File: config.mk
export PLATFORM = asap7
export DESIGN_NAME = ps2_keymap_decoder
export DESIGN_NICKNAME = d
export VERILOG_FILES = /design/src/rtl/ps2_pkg.sv /design/src/rtl/ps2_char_fifo.sv /design/src/rtl/ps2_keymap_decoder.sv
export SDC_FILE = /design/constraint.sdc
export NUM_CORES = 1
export LEC_CHECK = 0
export BUFFER_PORTS_ARGS = -buffer_cell BUFx2_ASAP7_75t_R
export CAP_MARGIN = 20
export CELL_PAD_IN_SITES_DETAIL_PLACEMENT = 0
export CELL_PAD_IN_SITES_GLOBAL_PLACEMENT = 1
export CORE_UTILIZATION = 53
export CORNER = WC
export CTS_CLUSTER_SIZE = 25
export DETAILED_ROUTE_END_ITERATION = 16
export PLACE_DENSITY = 0.85
export RECOVER_POWER = 100
export SLEW_MARGIN = 5
export SYNTH_ARGS = -nofsm -noshare
export SYNTH_HDL_FRONTEND = slang
export SYNTH_SLANG_ARGS = --single-unit
File: constraint.sdc
# times in ps, capacitances in fF
create_clock -name clk -period 941 [get_ports clk]
set_clock_uncertainty 10 [all_clocks]
set_input_delay 188.2 -clock clk [delete_from_list [all_inputs] [get_ports clk]]
set_output_delay 188.2 -clock clk [all_outputs]
set_load 3 [all_outputs]
File: src/rtl/ps2_pkg.sv
// Shared constants, prefix FSM states and the set-2 scancode to ASCII lookup
// used by the PS/2 keymap decoder.
package ps2_pkg;

  localparam logic [7:0] PS2_PFX_EXT = 8'hE0;
  localparam logic [7:0] PS2_PFX_BRK = 8'hF0;
  localparam logic [7:0] PS2_NULL    = 8'h00;
  localparam logic [7:0] PS2_ERR     = 8'hFF;
  localparam logic [7:0] PS2_LSHIFT  = 8'h12;
  localparam logic [7:0] PS2_RSHIFT  = 8'h59;
  localparam logic [7:0] PS2_CAPS    = 8'h58;

  typedef enum logic [1:0] {
    ST_IDLE    = 2'd0,
    ST_BRK     = 2'd1,
    ST_EXT     = 2'd2,
    ST_EXT_BRK = 2'd3
  } ps2_state_e;

  typedef struct packed {
    logic       valid;
    logic       letter;
    logic [7:0] base;
    logic [7:0] shifted;
  } ps2_char_t;

  function automatic ps2_char_t mk_letter(input logic [7:0] upper);
    ps2_char_t r;
    r.valid   = 1'b1;
    r.letter  = 1'b1;
    r.base    = upper | 8'h20;
    r.shifted = upper;
    return r;
  endfunction

  function automatic ps2_char_t mk_sym(input logic [7:0] base, input logic [7:0] shifted);
    ps2_char_t r;
    r.valid   = 1'b1;
    r.letter  = 1'b0;
    r.base    = base;
    r.shifted = shifted;
    return r;
  endfunction

  // Letters carry their uppercase form; digits carry base and shifted symbol.
  function automatic ps2_char_t ps2_lookup(input logic [7:0] code);
    ps2_char_t r;
    r = '0;
    case (code)
      8'h1C: r = mk_letter(8'h41);
      8'h32: r = mk_letter(8'h42);
      8'h21: r = mk_letter(8'h43);
      8'h23: r = mk_letter(8'h44);
      8'h24: r = mk_letter(8'h45);
      8'h2B: r = mk_letter(8'h46);
      8'h34: r = mk_letter(8'h47);
      8'h33: r = mk_letter(8'h48);
      8'h43: r = mk_letter(8'h49);
      8'h3B: r = mk_letter(8'h4A);
      8'h42: r = mk_letter(8'h4B);
      8'h4B: r = mk_letter(8'h4C);
      8'h3A: r = mk_letter(8'h4D);
      8'h31: r = mk_letter(8'h4E);
      8'h44: r = mk_letter(8'h4F);
      8'h4D: r = mk_letter(8'h50);
      8'h15: r = mk_letter(8'h51);
      8'h2D: r = mk_letter(8'h52);
      8'h1B: r = mk_letter(8'h53);
      8'h2C: r = mk_letter(8'h54);
      8'h3C: r = mk_letter(8'h55);
      8'h2A: r = mk_letter(8'h56);
      8'h1D: r = mk_letter(8'h57);
      8'h22: r = mk_letter(8'h58);
      8'h35: r = mk_letter(8'h59);
      8'h1A: r = mk_letter(8'h5A);
      8'h70: r = mk_sym(8'h30, 8'h29);
      8'h69: r = mk_sym(8'h31, 8'h21);
      8'h72: r = mk_sym(8'h32, 8'h40);
      8'h7A: r = mk_sym(8'h33, 8'h23);
      8'h6B: r = mk_sym(8'h34, 8'h24);
      8'h73: r = mk_sym(8'h35, 8'h25);
      8'h74: r = mk_sym(8'h36, 8'h5E);
      8'h6C: r = mk_sym(8'h37, 8'h26);
      8'h75: r = mk_sym(8'h38, 8'h2A);
      8'h7D: r = mk_sym(8'h39, 8'h28);
      8'h29: r = mk_sym(8'h20, 8'h20);
      8'h5A: r = mk_sym(8'h0D, 8'h0D);
      8'h66: r = mk_sym(8'h08, 8'h08);
      default: r = '0;
    endcase
    return r;
  endfunction

endpackage

File: src/rtl/ps2_char_fifo.sv
// Show-ahead character FIFO with sticky overflow; pops only when non-empty and
// holds the last shown character on ascii_out once drained.
module ps2_char_fifo #(
  parameter int DEPTH = 8,
  parameter int WIDTH = 8,
  parameter int CNT_W = $clog2(DEPTH + 1)
) (
  input  logic             clk,
  input  logic             rst,
  input  logic             push,
  input  logic [WIDTH-1:0] push_data,
  input  logic             pop_req,
  output logic [WIDTH-1:0] rd_data,
  output logic             rd_valid,
  output logic [CNT_W-1:0] count,
  output logic             overflow
);

  localparam int PTR_W = $clog2(DEPTH);

  logic [WIDTH-1:0] mem_q [DEPTH];
  logic [WIDTH-1:0] mem_d [DEPTH];
  logic [PTR_W-1:0] wr_ptr_q, wr_ptr_d;
  logic [PTR_W-1:0] rd_ptr_q, rd_ptr_d;
  logic [CNT_W-1:0] count_q, count_d;
  logic [WIDTH-1:0] last_q, last_d;
  logic             ovf_q, ovf_d;
  logic             full, do_pop, do_push;

  assign rd_valid = (count_q != '0);
  assign rd_data  = rd_valid ? mem_q[rd_ptr_q] : last_q;
  assign count    = count_q;
  assign overflow = ovf_q;

  always_comb begin
    full     = (count_q == CNT_W'(DEPTH));
    do_pop   = pop_req && rd_valid;
    // A full FIFO still accepts a push when the head leaves in the same cycle.
    do_push  = push && (!full || do_pop);
    ovf_d    = ovf_q | (push & full & ~do_pop);
    mem_d    = mem_q;
    wr_ptr_d = wr_ptr_q;
    rd_ptr_d = rd_ptr_q;
    count_d  = count_q;
    last_d   = rd_valid ? mem_q[rd_ptr_q] : last_q;
    if (do_push) begin
      mem_d[wr_ptr_q] = push_data;
      wr_ptr_d        = wr_ptr_q + PTR_W'(1);
    end
    if (do_pop) begin
      rd_ptr_d = rd_ptr_q + PTR_W'(1);
    end
    case ({do_push, do_pop})
      2'b10:   count_d = count_q + CNT_W'(1);
      2'b01:   count_d = count_q - CNT_W'(1);
      default: count_d = count_q;
    endcase
  end

  always_ff @(posedge clk) begin
    if (rst) begin
      for (int i = 0; i < DEPTH; i++) mem_q[i] <= '0;
      wr_ptr_q <= '0;
      rd_ptr_q <= '0;
      count_q  <= '0;
      last_q   <= '0;
      ovf_q    <= 1'b0;
    end else begin
      mem_q    <= mem_d;
      wr_ptr_q <= wr_ptr_d;
      rd_ptr_q <= rd_ptr_d;
      count_q  <= count_d;
      last_q   <= last_d;
      ovf_q    <= ovf_d;
    end
  end

endmodule

File: src/rtl/ps2_keymap_decoder.sv
// PS/2 set-2 scancode to ASCII decoder: prefix FSM, shift/caps tracking and
// an output character FIFO. Caps-lock support is built when PS2_CAPSLOCK_EN is defined.
//
// state      | meaning
// ST_IDLE    | no prefix pending; next byte is a make code or a prefix
// ST_BRK     | F0 seen; next byte is a break code
// ST_EXT     | E0 seen; extended key, never produces output
// ST_EXT_BRK | E0 F0 seen; next byte ends the extended break
module ps2_keymap_decoder
  import ps2_pkg::*;
#(
  parameter int FIFO_DEPTH = 8,
  parameter int CNT_W      = $clog2(FIFO_DEPTH + 1)
) (
  input  logic             clk,
  input  logic             rst,
  input  logic [7:0]       code_in,
  input  logic             code_valid,
  output logic [7:0]       ascii_out,
  output logic             ascii_valid,
  input  logic             ascii_ready,
  output logic             shift_active,
  output logic             caps_active,
  output logic             overflow,
  output logic [CNT_W-1:0] fifo_count
);

  ps2_state_e state_q, state_d;
  logic       lshift_q, lshift_d;
  logic       rshift_q, rshift_d;
  logic       push;
  logic [7:0] push_char;
  logic       use_shift;
  ps2_char_t  lut;
  logic       caps_now;

`ifdef PS2_CAPSLOCK_EN
  logic caps_q, caps_d;
  logic caps_held_q, caps_held_d;
  assign caps_now = caps_q;
`else
  assign caps_now = 1'b0;
`endif

  assign shift_active = lshift_q | rshift_q;
  assign caps_active  = caps_now;

  always_comb begin
    state_d   = state_q;
    lshift_d  = lshift_q;
    rshift_d  = rshift_q;
`ifdef PS2_CAPSLOCK_EN
    caps_d      = caps_q;
    caps_held_d = caps_held_q;
`endif
    push      = 1'b0;
    push_char = 8'h00;
    lut       = ps2_lookup(code_in);
    use_shift = lut.letter ? (shift_active ^ caps_now) : shift_active;
    if (code_valid) begin
      case (state_q)
        ST_IDLE: begin
          if (code_in == PS2_PFX_BRK) begin
            state_d = ST_BRK;
          end else if (code_in == PS2_PFX_EXT) begin
            state_d = ST_EXT;
          end else if (code_in == PS2_NULL || code_in == PS2_ERR) begin
            state_d = ST_IDLE;
          end else if (code_in == PS2_LSHIFT) begin
            lshift_d = 1'b1;
          end else if (code_in == PS2_RSHIFT) begin
            rshift_d = 1'b1;
`ifdef PS2_CAPSLOCK_EN
          end else if (code_in == PS2_CAPS) begin
            // Typematic repeats arrive while held and must not re-toggle.
            if (!caps_held_q) caps_d = ~caps_q;
            caps_held_d = 1'b1;
`endif
          end else if (lut.valid) begin
            push      = 1'b1;
            push_char = use_shift ? lut.shifted : lut.base;
          end
        end
        ST_BRK: begin
          state_d = ST_IDLE;
          if (code_in == PS2_LSHIFT) lshift_d = 1'b0;
          if (code_in == PS2_RSHIFT) rshift_d = 1'b0;
`ifdef PS2_CAPSLOCK_EN
          if (code_in == PS2_CAPS) caps_held_d = 1'b0;
`endif
        end
        ST_EXT:     state_d = (code_in == PS2_PFX_BRK) ? ST_EXT_BRK : ST_IDLE;
        ST_EXT_BRK: state_d = ST_IDLE;
        default:    state_d = ST_IDLE;
      endcase
    end
  end

  always_ff @(posedge clk) begin
    if (rst) begin
      state_q  <= ST_IDLE;
      lshift_q <= 1'b0;
      rshift_q <= 1'b0;
`ifdef PS2_CAPSLOCK_EN
      caps_q      <= 1'b0;
      caps_held_q <= 1'b0;
`endif
    end else begin
      state_q  <= state_d;
      lshift_q <= lshift_d;
      rshift_q <= rshift_d;
`ifdef PS2_CAPSLOCK_EN
      caps_q      <= caps_d;
      caps_held_q <= caps_held_d;
`endif
    end
  end

  ps2_char_fifo #(
    .DEPTH(FIFO_DEPTH),
    .WIDTH(8),
    .CNT_W(CNT_W)
  ) u_fifo (
    .clk      (clk),
    .rst      (rst),
    .push     (push),
    .push_data(push_char),
    .pop_req  (ascii_ready),
    .rd_data  (ascii_out),
    .rd_valid (ascii_valid),
    .count    (fifo_count),
    .overflow (overflow)
  );

endmodule

==> results of run 1 <==
==> cell usage in the layout, fill, tap and decap left out, types with 22 or more instances in the layout <==
cell      count
BUFx2        32
OA211x2      61
DFFHQNx1     78
INVx1        66
AO21x1       49
OR3x1        22
NAND2x1      71
NOR2x1       24
AND3x1       52
AND2x2       37
==> final cells by class <==
| type | instances | area (µm²) | area share |
|---|---|---|---|
| sequential | 79 | 23.1 | 0.299 |
| clock buffer | 12 | 1.36 | 0.0176 |
| tie | 1 | 0.0437 | 0.000567 |
| tap | 88 | 2.57 | 0.0333 |
| inverter | 69 | 3.06 | 0.0397 |
| multi-input combinational | 439 | 44.3 | 0.575 |
| timing repair buffer | 32 | 2.33 | 0.0303 |
| clock inverter | 4 | 0.321 | 0.00416 |
==> kinds of logic after synthesis <==
logic type	share of synthesized area
AOI/OAI and AO/OA	0.256
xor gates and xnor gates	0.0187
adders and majority gates	0.00264
buffers and inverters	0.128
DFF	0.298
other	0.000566
and+or+nand+nor	0.296
==> synthesized netlist by cell type, drive strengths merged <==
| library cell | number |
|---|---|
| AND2 | 38 |
| AND3 | 52 |
| AND4 | 13 |
| AND5 | 3 |
| AO21 | 50 |
| AO211 | 1 |
| AO22 | 16 |
| AO221 | 5 |
| AO32 | 11 |
| AOI21 | 3 |
| AOI211 | 3 |
| BUF | 74 |
| DFFHQN | 79 |
| FA | 1 |
| INV | 69 |
| NAND2 | 71 |
| NOR2 | 25 |
| NOR3 | 3 |
| OA21 | 20 |
| OA211 | 61 |
| OAI21 | 9 |
| OR2 | 3 |
| OR3 | 22 |
| OR4 | 13 |
| OR5 | 7 |
| TIELO | 1 |
| XNOR2 | 7 |
| XOR2 | 2 |
==> worst register-to-register path, stage by stage, from the launching register on <==
cell,delay [ps]
DFFHQNx1,110
AND3x1,60
AND2x2,53
INVx1,64
AND2x2,60
AND2x2,48
FAx1,44
INVx1,21
OR3x1,50
NAND2x1,23
AO21x1,28
==> registers in the layout, indices dropped and copies added (netlist names) <==
name	cells
u_fifo.mem_q	56
u_fifo.last_q	8
u_fifo.count	4
u_fifo.rd_ptr_q	3
u_fifo.wr_ptr_q	3
state_q	2
lshift_q	1
rshift_q	1
u_fifo.overflow	1
==> per-stage QoR <==
step                      instances  total power (W)  utilization  setup slack, ps  hold WS (ps)
final                           724         0.000236        0.539              125          84.4
after global routing            724         0.000244        0.539             96.6          91.1
after CTS                       724         0.000236        0.539              129          83.7
after detailed placement        708         0.000190        0.527              118          82.9
after global placement          708         0.000190        0.527              132          83.2
after floorplan                 662         0.000176            -              252          80.5
==> routing by layer <==
| layer | up-vias | global-route usage |
|---|---|---|
| M1 | 2231 | - |
| M2 | 3117 | 0.224 |
| M3 | 366 | 0.202 |
| M4 | 34 | 0.0172 |
| M5 | 2 | 0.0251 |
| M6 | 0 | 0 |
| M7 | - | 0 |
==> where the power goes <==
group	internal, W	total, W	switching (W)	leakage, nW
clock network	0.0000216	0.0000488	0.0000272	27.8
registers	0.0000863	0.0000967	0.0000102	200
logic	0.0000426	0.0000906	0.0000472	765
total	0.000150	0.000236	0.0000846	993
==> path summary, 6_finish.rpt <==
path,startpoint,to,slack (ps),cells after the start
worst min-delay path,u_fifo.last_q[7]$_SDFF_PP0_,u_fifo.last_q[7]$_SDFF_PP0_,84,2
worst max register to register,u_fifo.count[0]$_SDFFE_PP0P_,u_fifo.count[2]$_SDFFE_PP0P_,355,10
worst min register to register,u_fifo.last_q[7]$_SDFF_PP0_,u_fifo.last_q[7]$_SDFF_PP0_,84,2
worst max-delay path,u_fifo.rd_ptr_q[0]$_SDFFE_PP0P_,ascii_out[0],125,7
==> run metrics, run 1 <==
run status=complete, but fails checks; violated checks=max-slew violations; final RePlAce weighted congestion=0.581; Mapped Avg Cell Area=0.117 µm²; TritonCTS clock tree=built; first-pass GRT wire length=2500 µm; port buffer count=26; # DRC=0; fill count=768; CP Cell Sequence=BUFx2 -> NAND2x1 -> OA211x2 -> OR3x1 -> AND3x1 -> AO21x1 -> BUFx2; Via Count=5750; CP max-delay cell=DFFHQNx3; Starting Density=0.540; setup bufs post-CTS=0; diode count=0; # hold bufs at CTS=0; routed len/inst=2.17 µm; Via density=7.94; area of placed instances=75.5 µm²; total track usage=0.0970; Mapped Nets=675; synth top area cells=DFFHQNx1, OA211x2, NAND2x1, AND3x1, AO21x1; vias in the first global route=5114; post-route clock period utilization=0.867; M3 wire len=814 µm; Slew Viols, Final=39; min cycle time layout=816 ps; top cell type's share of synthesized area=0.298; Post-Syn Instances=662; chip height=14.1 µm; largest net degree at the start of global routing=53; PwrDens=3060 nW/µm²; DRT Pass-1 Iters=6; max cap viols=0; DR WL M4=130 µm; Setup CP Type=register to output port; #FFs+latches synth=79; # resized after CTS=0; H-tree levels=3; cell repeated most along the worst path=BUFx2; Slew @ Worst Pin=382 ps; Crit path required time=743 ps; crit path DAT=618 ps; root buf cell=BUFx4; worst stage delay on the critical path=193 ps; wl on M2=592 µm; core area=143 µm²; Crit path buffers/inverters=2; maximum clock rate=1230 MHz; CTS clk-pin slew, worst paths=38 ps; final hold vios=0; endpoints failing setup=0; initial DRC count=165; Detailed Route WL=1570 µm; peak supply drop=1210 µV; num ports=28; # rows=44; YS warnings=1; DIE AREA=198 µm²; mapped cell area=77.3 µm²; Worst-Skew Late Latency=92 ps; RSZ-0062 raised after global routing=false; critical path's top delay family=flip-flops; CP max FO=52; Die X-Extent=14.1 µm; CTS Buf Count=9; clock buffer depth=2; Seq/Total Area, Yosys=0.298; Area Growth Syn to Fin=-0.302%; hold crit path type=register to register; Synth cell types=37; Detailed Place HPWL=1120 µm; biggest area consumer among synthesized cells=DFFHQNx1; P_leak=993 nW; Startpoint Class=register; CP endpoint kind=output port; clock sinks=79; total negative setup slack=0 ps; share of post-route cells with drive strength above 1=0.292; grt ovf=0; Antenna Nets Post-Route=0; nets@finish=644; post-route cell area=77.1 µm²; Max-slew headroom=-0.193
Power figures use the tool's default switching activity.
==> inputs of run 2 (changes only) <==
--- a/config.mk
+++ b/config.mk
@@ -5,15 +5,15 @@
 export SDC_FILE = /design/constraint.sdc
 export NUM_CORES = 1
 export LEC_CHECK = 0
-export BUFFER_PORTS_ARGS = -buffer_cell BUFx2_ASAP7_75t_R
 export CAP_MARGIN = 20
 export CELL_PAD_IN_SITES_DETAIL_PLACEMENT = 0
 export CELL_PAD_IN_SITES_GLOBAL_PLACEMENT = 1
-export CORE_UTILIZATION = 53
+export CORE_UTILIZATION = 54
 export CORNER = WC
 export CTS_CLUSTER_SIZE = 25
 export DETAILED_ROUTE_END_ITERATION = 16
-export PLACE_DENSITY = 0.85
+export DONT_BUFFER_PORTS = 1
+export PLACE_DENSITY = 0.84
 export RECOVER_POWER = 100
 export SLEW_MARGIN = 5
 export SYNTH_ARGS = -nofsm -noshare
==> run 2 against run 1 <==
  * The flow now finishes without violations
  * Utilization is 0.93 points lower
  * Critical path type unchanged
  * Worst setup slack better by 25 ps
  * Global-route usage is 0.11 points higher
  * Sequential power hardly changed
  * Non-clock buffer count is 29 lower
==> run metrics, run 2 (synthesis gave the netlist of run 1 again) <==
Startpoint Class=register; Crit path required time=743 ps; Via density=8.00; RSZ-0062 raised after global routing=false; run status=completed; smallest hold slack=79.7 ps; first-pass GRT wire length=2450 µm; peak supply drop=1240 µV; commonest cells after routing, fill and taps aside=DFFHQNx1, NAND2x1, INVx1; clock buffer depth=2; min cycle time layout=791 ps; largest net degree at the start of global routing=50; DRT Pass-1 Iters=4; port buffer count=0; worst r2r src=u_fifo.count[0]$_SDFFE_PP0P_; # rows=44; CP Cell Sequence=BUFx2 -> NAND2x1 -> OA211x2 -> OR3x1 -> AND3x1 -> AO21x1; endpoints failing setup=0; Area Growth Syn to Fin=-2.90%; hold_sp=rst; routed len/inst=2.26 µm; max reg flops=56; nets@finish=615; crit path DAT=593 ps; grt ovf=0; TritonCTS clock tree=built; Critical Path Start=u_fifo.rd_ptr_q[0]$_SDFFE_PP0P_; Biggest register=u_fifo.mem_q; max cap viols=0; final hold vios=0; worst stage delay on the critical path=195 ps; most common cell after layout, fill and taps aside=DFFHQNx1; # resized after CTS=0; core area=142 µm²; Starting Density=0.545; post-route clock period utilization=0.841; hold crit path type=primary input to register; CP max FO=49; num ports=28; Detailed Place HPWL=1090 µm; P_leak=954 nW; post-route cell area=75.1 µm²; H-tree levels=3; vias in the first global route=4982; Antenna Nets Post-Route=0; Final Util=0.530; CP endpoint kind=output port; initial DRC count=249; PwrDens=3030 nW/µm²; root buf cell=BUFx4; CTS Buf Count=9; # hold bufs at CTS=0; chip height=14.0 µm; clock sinks=79; Max-slew headroom=0.231; Via Count=5552; Slew Viols, Final=0; Worst-Skew Late Latency=95 ps; final RePlAce weighted congestion=0.562; DIE AREA=195 µm²; setup bufs post-CTS=0; diode count=0; total track usage=0.0981; Die X-Extent=14.0 µm; area of placed instances=73.3 µm²; CP max-delay cell=DFFHQNx3; # DRC=0; Setup CP Type=register to output port; total negative setup slack=0 ps; CTS clk-pin slew, worst paths=37 ps; Detailed Route WL=1570 µm; maximum clock rate=1260 MHz; share of post-route cells with drive strength above 1=0.259; Slew @ Worst Pin=246 ps
-- run 2: changes by cell type in the layout (fill, tap and decap cells not counted), sizes merged --
cell,change
BUF,-28
INV,-2
-- run 2: path summary, 6_finish.rpt --
path | slack [ps] | depth (start not counted) | to
max | 150 | 6 | ascii_out[1]
min | 80 | 1 | u_fifo.overflow$_SDFF_PP0_
max reg2reg | 332 | 10 | u_fifo.count[2]$_SDFFE_PP0P_
min reg2reg | 83 | 2 | u_fifo.last_q[7]$_SDFF_PP0_
-- run 2: layout make-up --
cell class / count / area, µm²
inverters: 69 / 3.08
tie cells: 1 / 0.0437
clock buffers: 13 / 1.62
flip-flops and latches: 79 / 23.1
well taps: 88 / 2.57
clock inverters: 2 / 0.146
fillers: 737 / 66.7
repair buffers: 3 / 0.219
multi-input cells: 439 / 44.3
-- run 2: worst max-delay path: cells and delay by family (launching register included) --
kind / cells / cell delay (ps)
flip-flops: 1 / 195
AO/OA/AOI/OAI: 2 / 110
buffers and inverters: 1 / 96
AND/OR/NAND/NOR: 3 / 94
-- run 2: through the flow --
stage               power (W)  setup slack [ps]  std cells
floorplan            0.000176               252        662
global route         0.000235               127        694
global placement     0.000178               179        679
CTS                  0.000228               141        694
detailed placement   0.000179               168        679
finish               0.000228               150        694
-- run 2: metal layers --
| metal | up-vias | wire [µm] | GRT usage |
|---|---|---|---|
| M2 | 2967 | 557 | 0.212 |
| M1 | 2172 | - | - |
| M4 | 44 | 142 | 0.0231 |
| M7 | - | 0 | 0 |
| M5 | 0 | 45 | 0.0258 |
| M3 | 369 | 821 | 0.212 |
| M6 | 0 | 0 | 0 |
-- run 2: where the power goes --
part / switching [W] / total, W / leakage, nW / internal [W]
clock: 0.0000261 / 0.0000517 / 30.6 / 0.0000256
sequential: 0.00000977 / 0.0000964 / 200 / 0.0000864
combinational: 0.0000423 / 0.0000797 / 723 / 0.0000367
total: 0.0000782 / 0.000228 / 954 / 0.000149
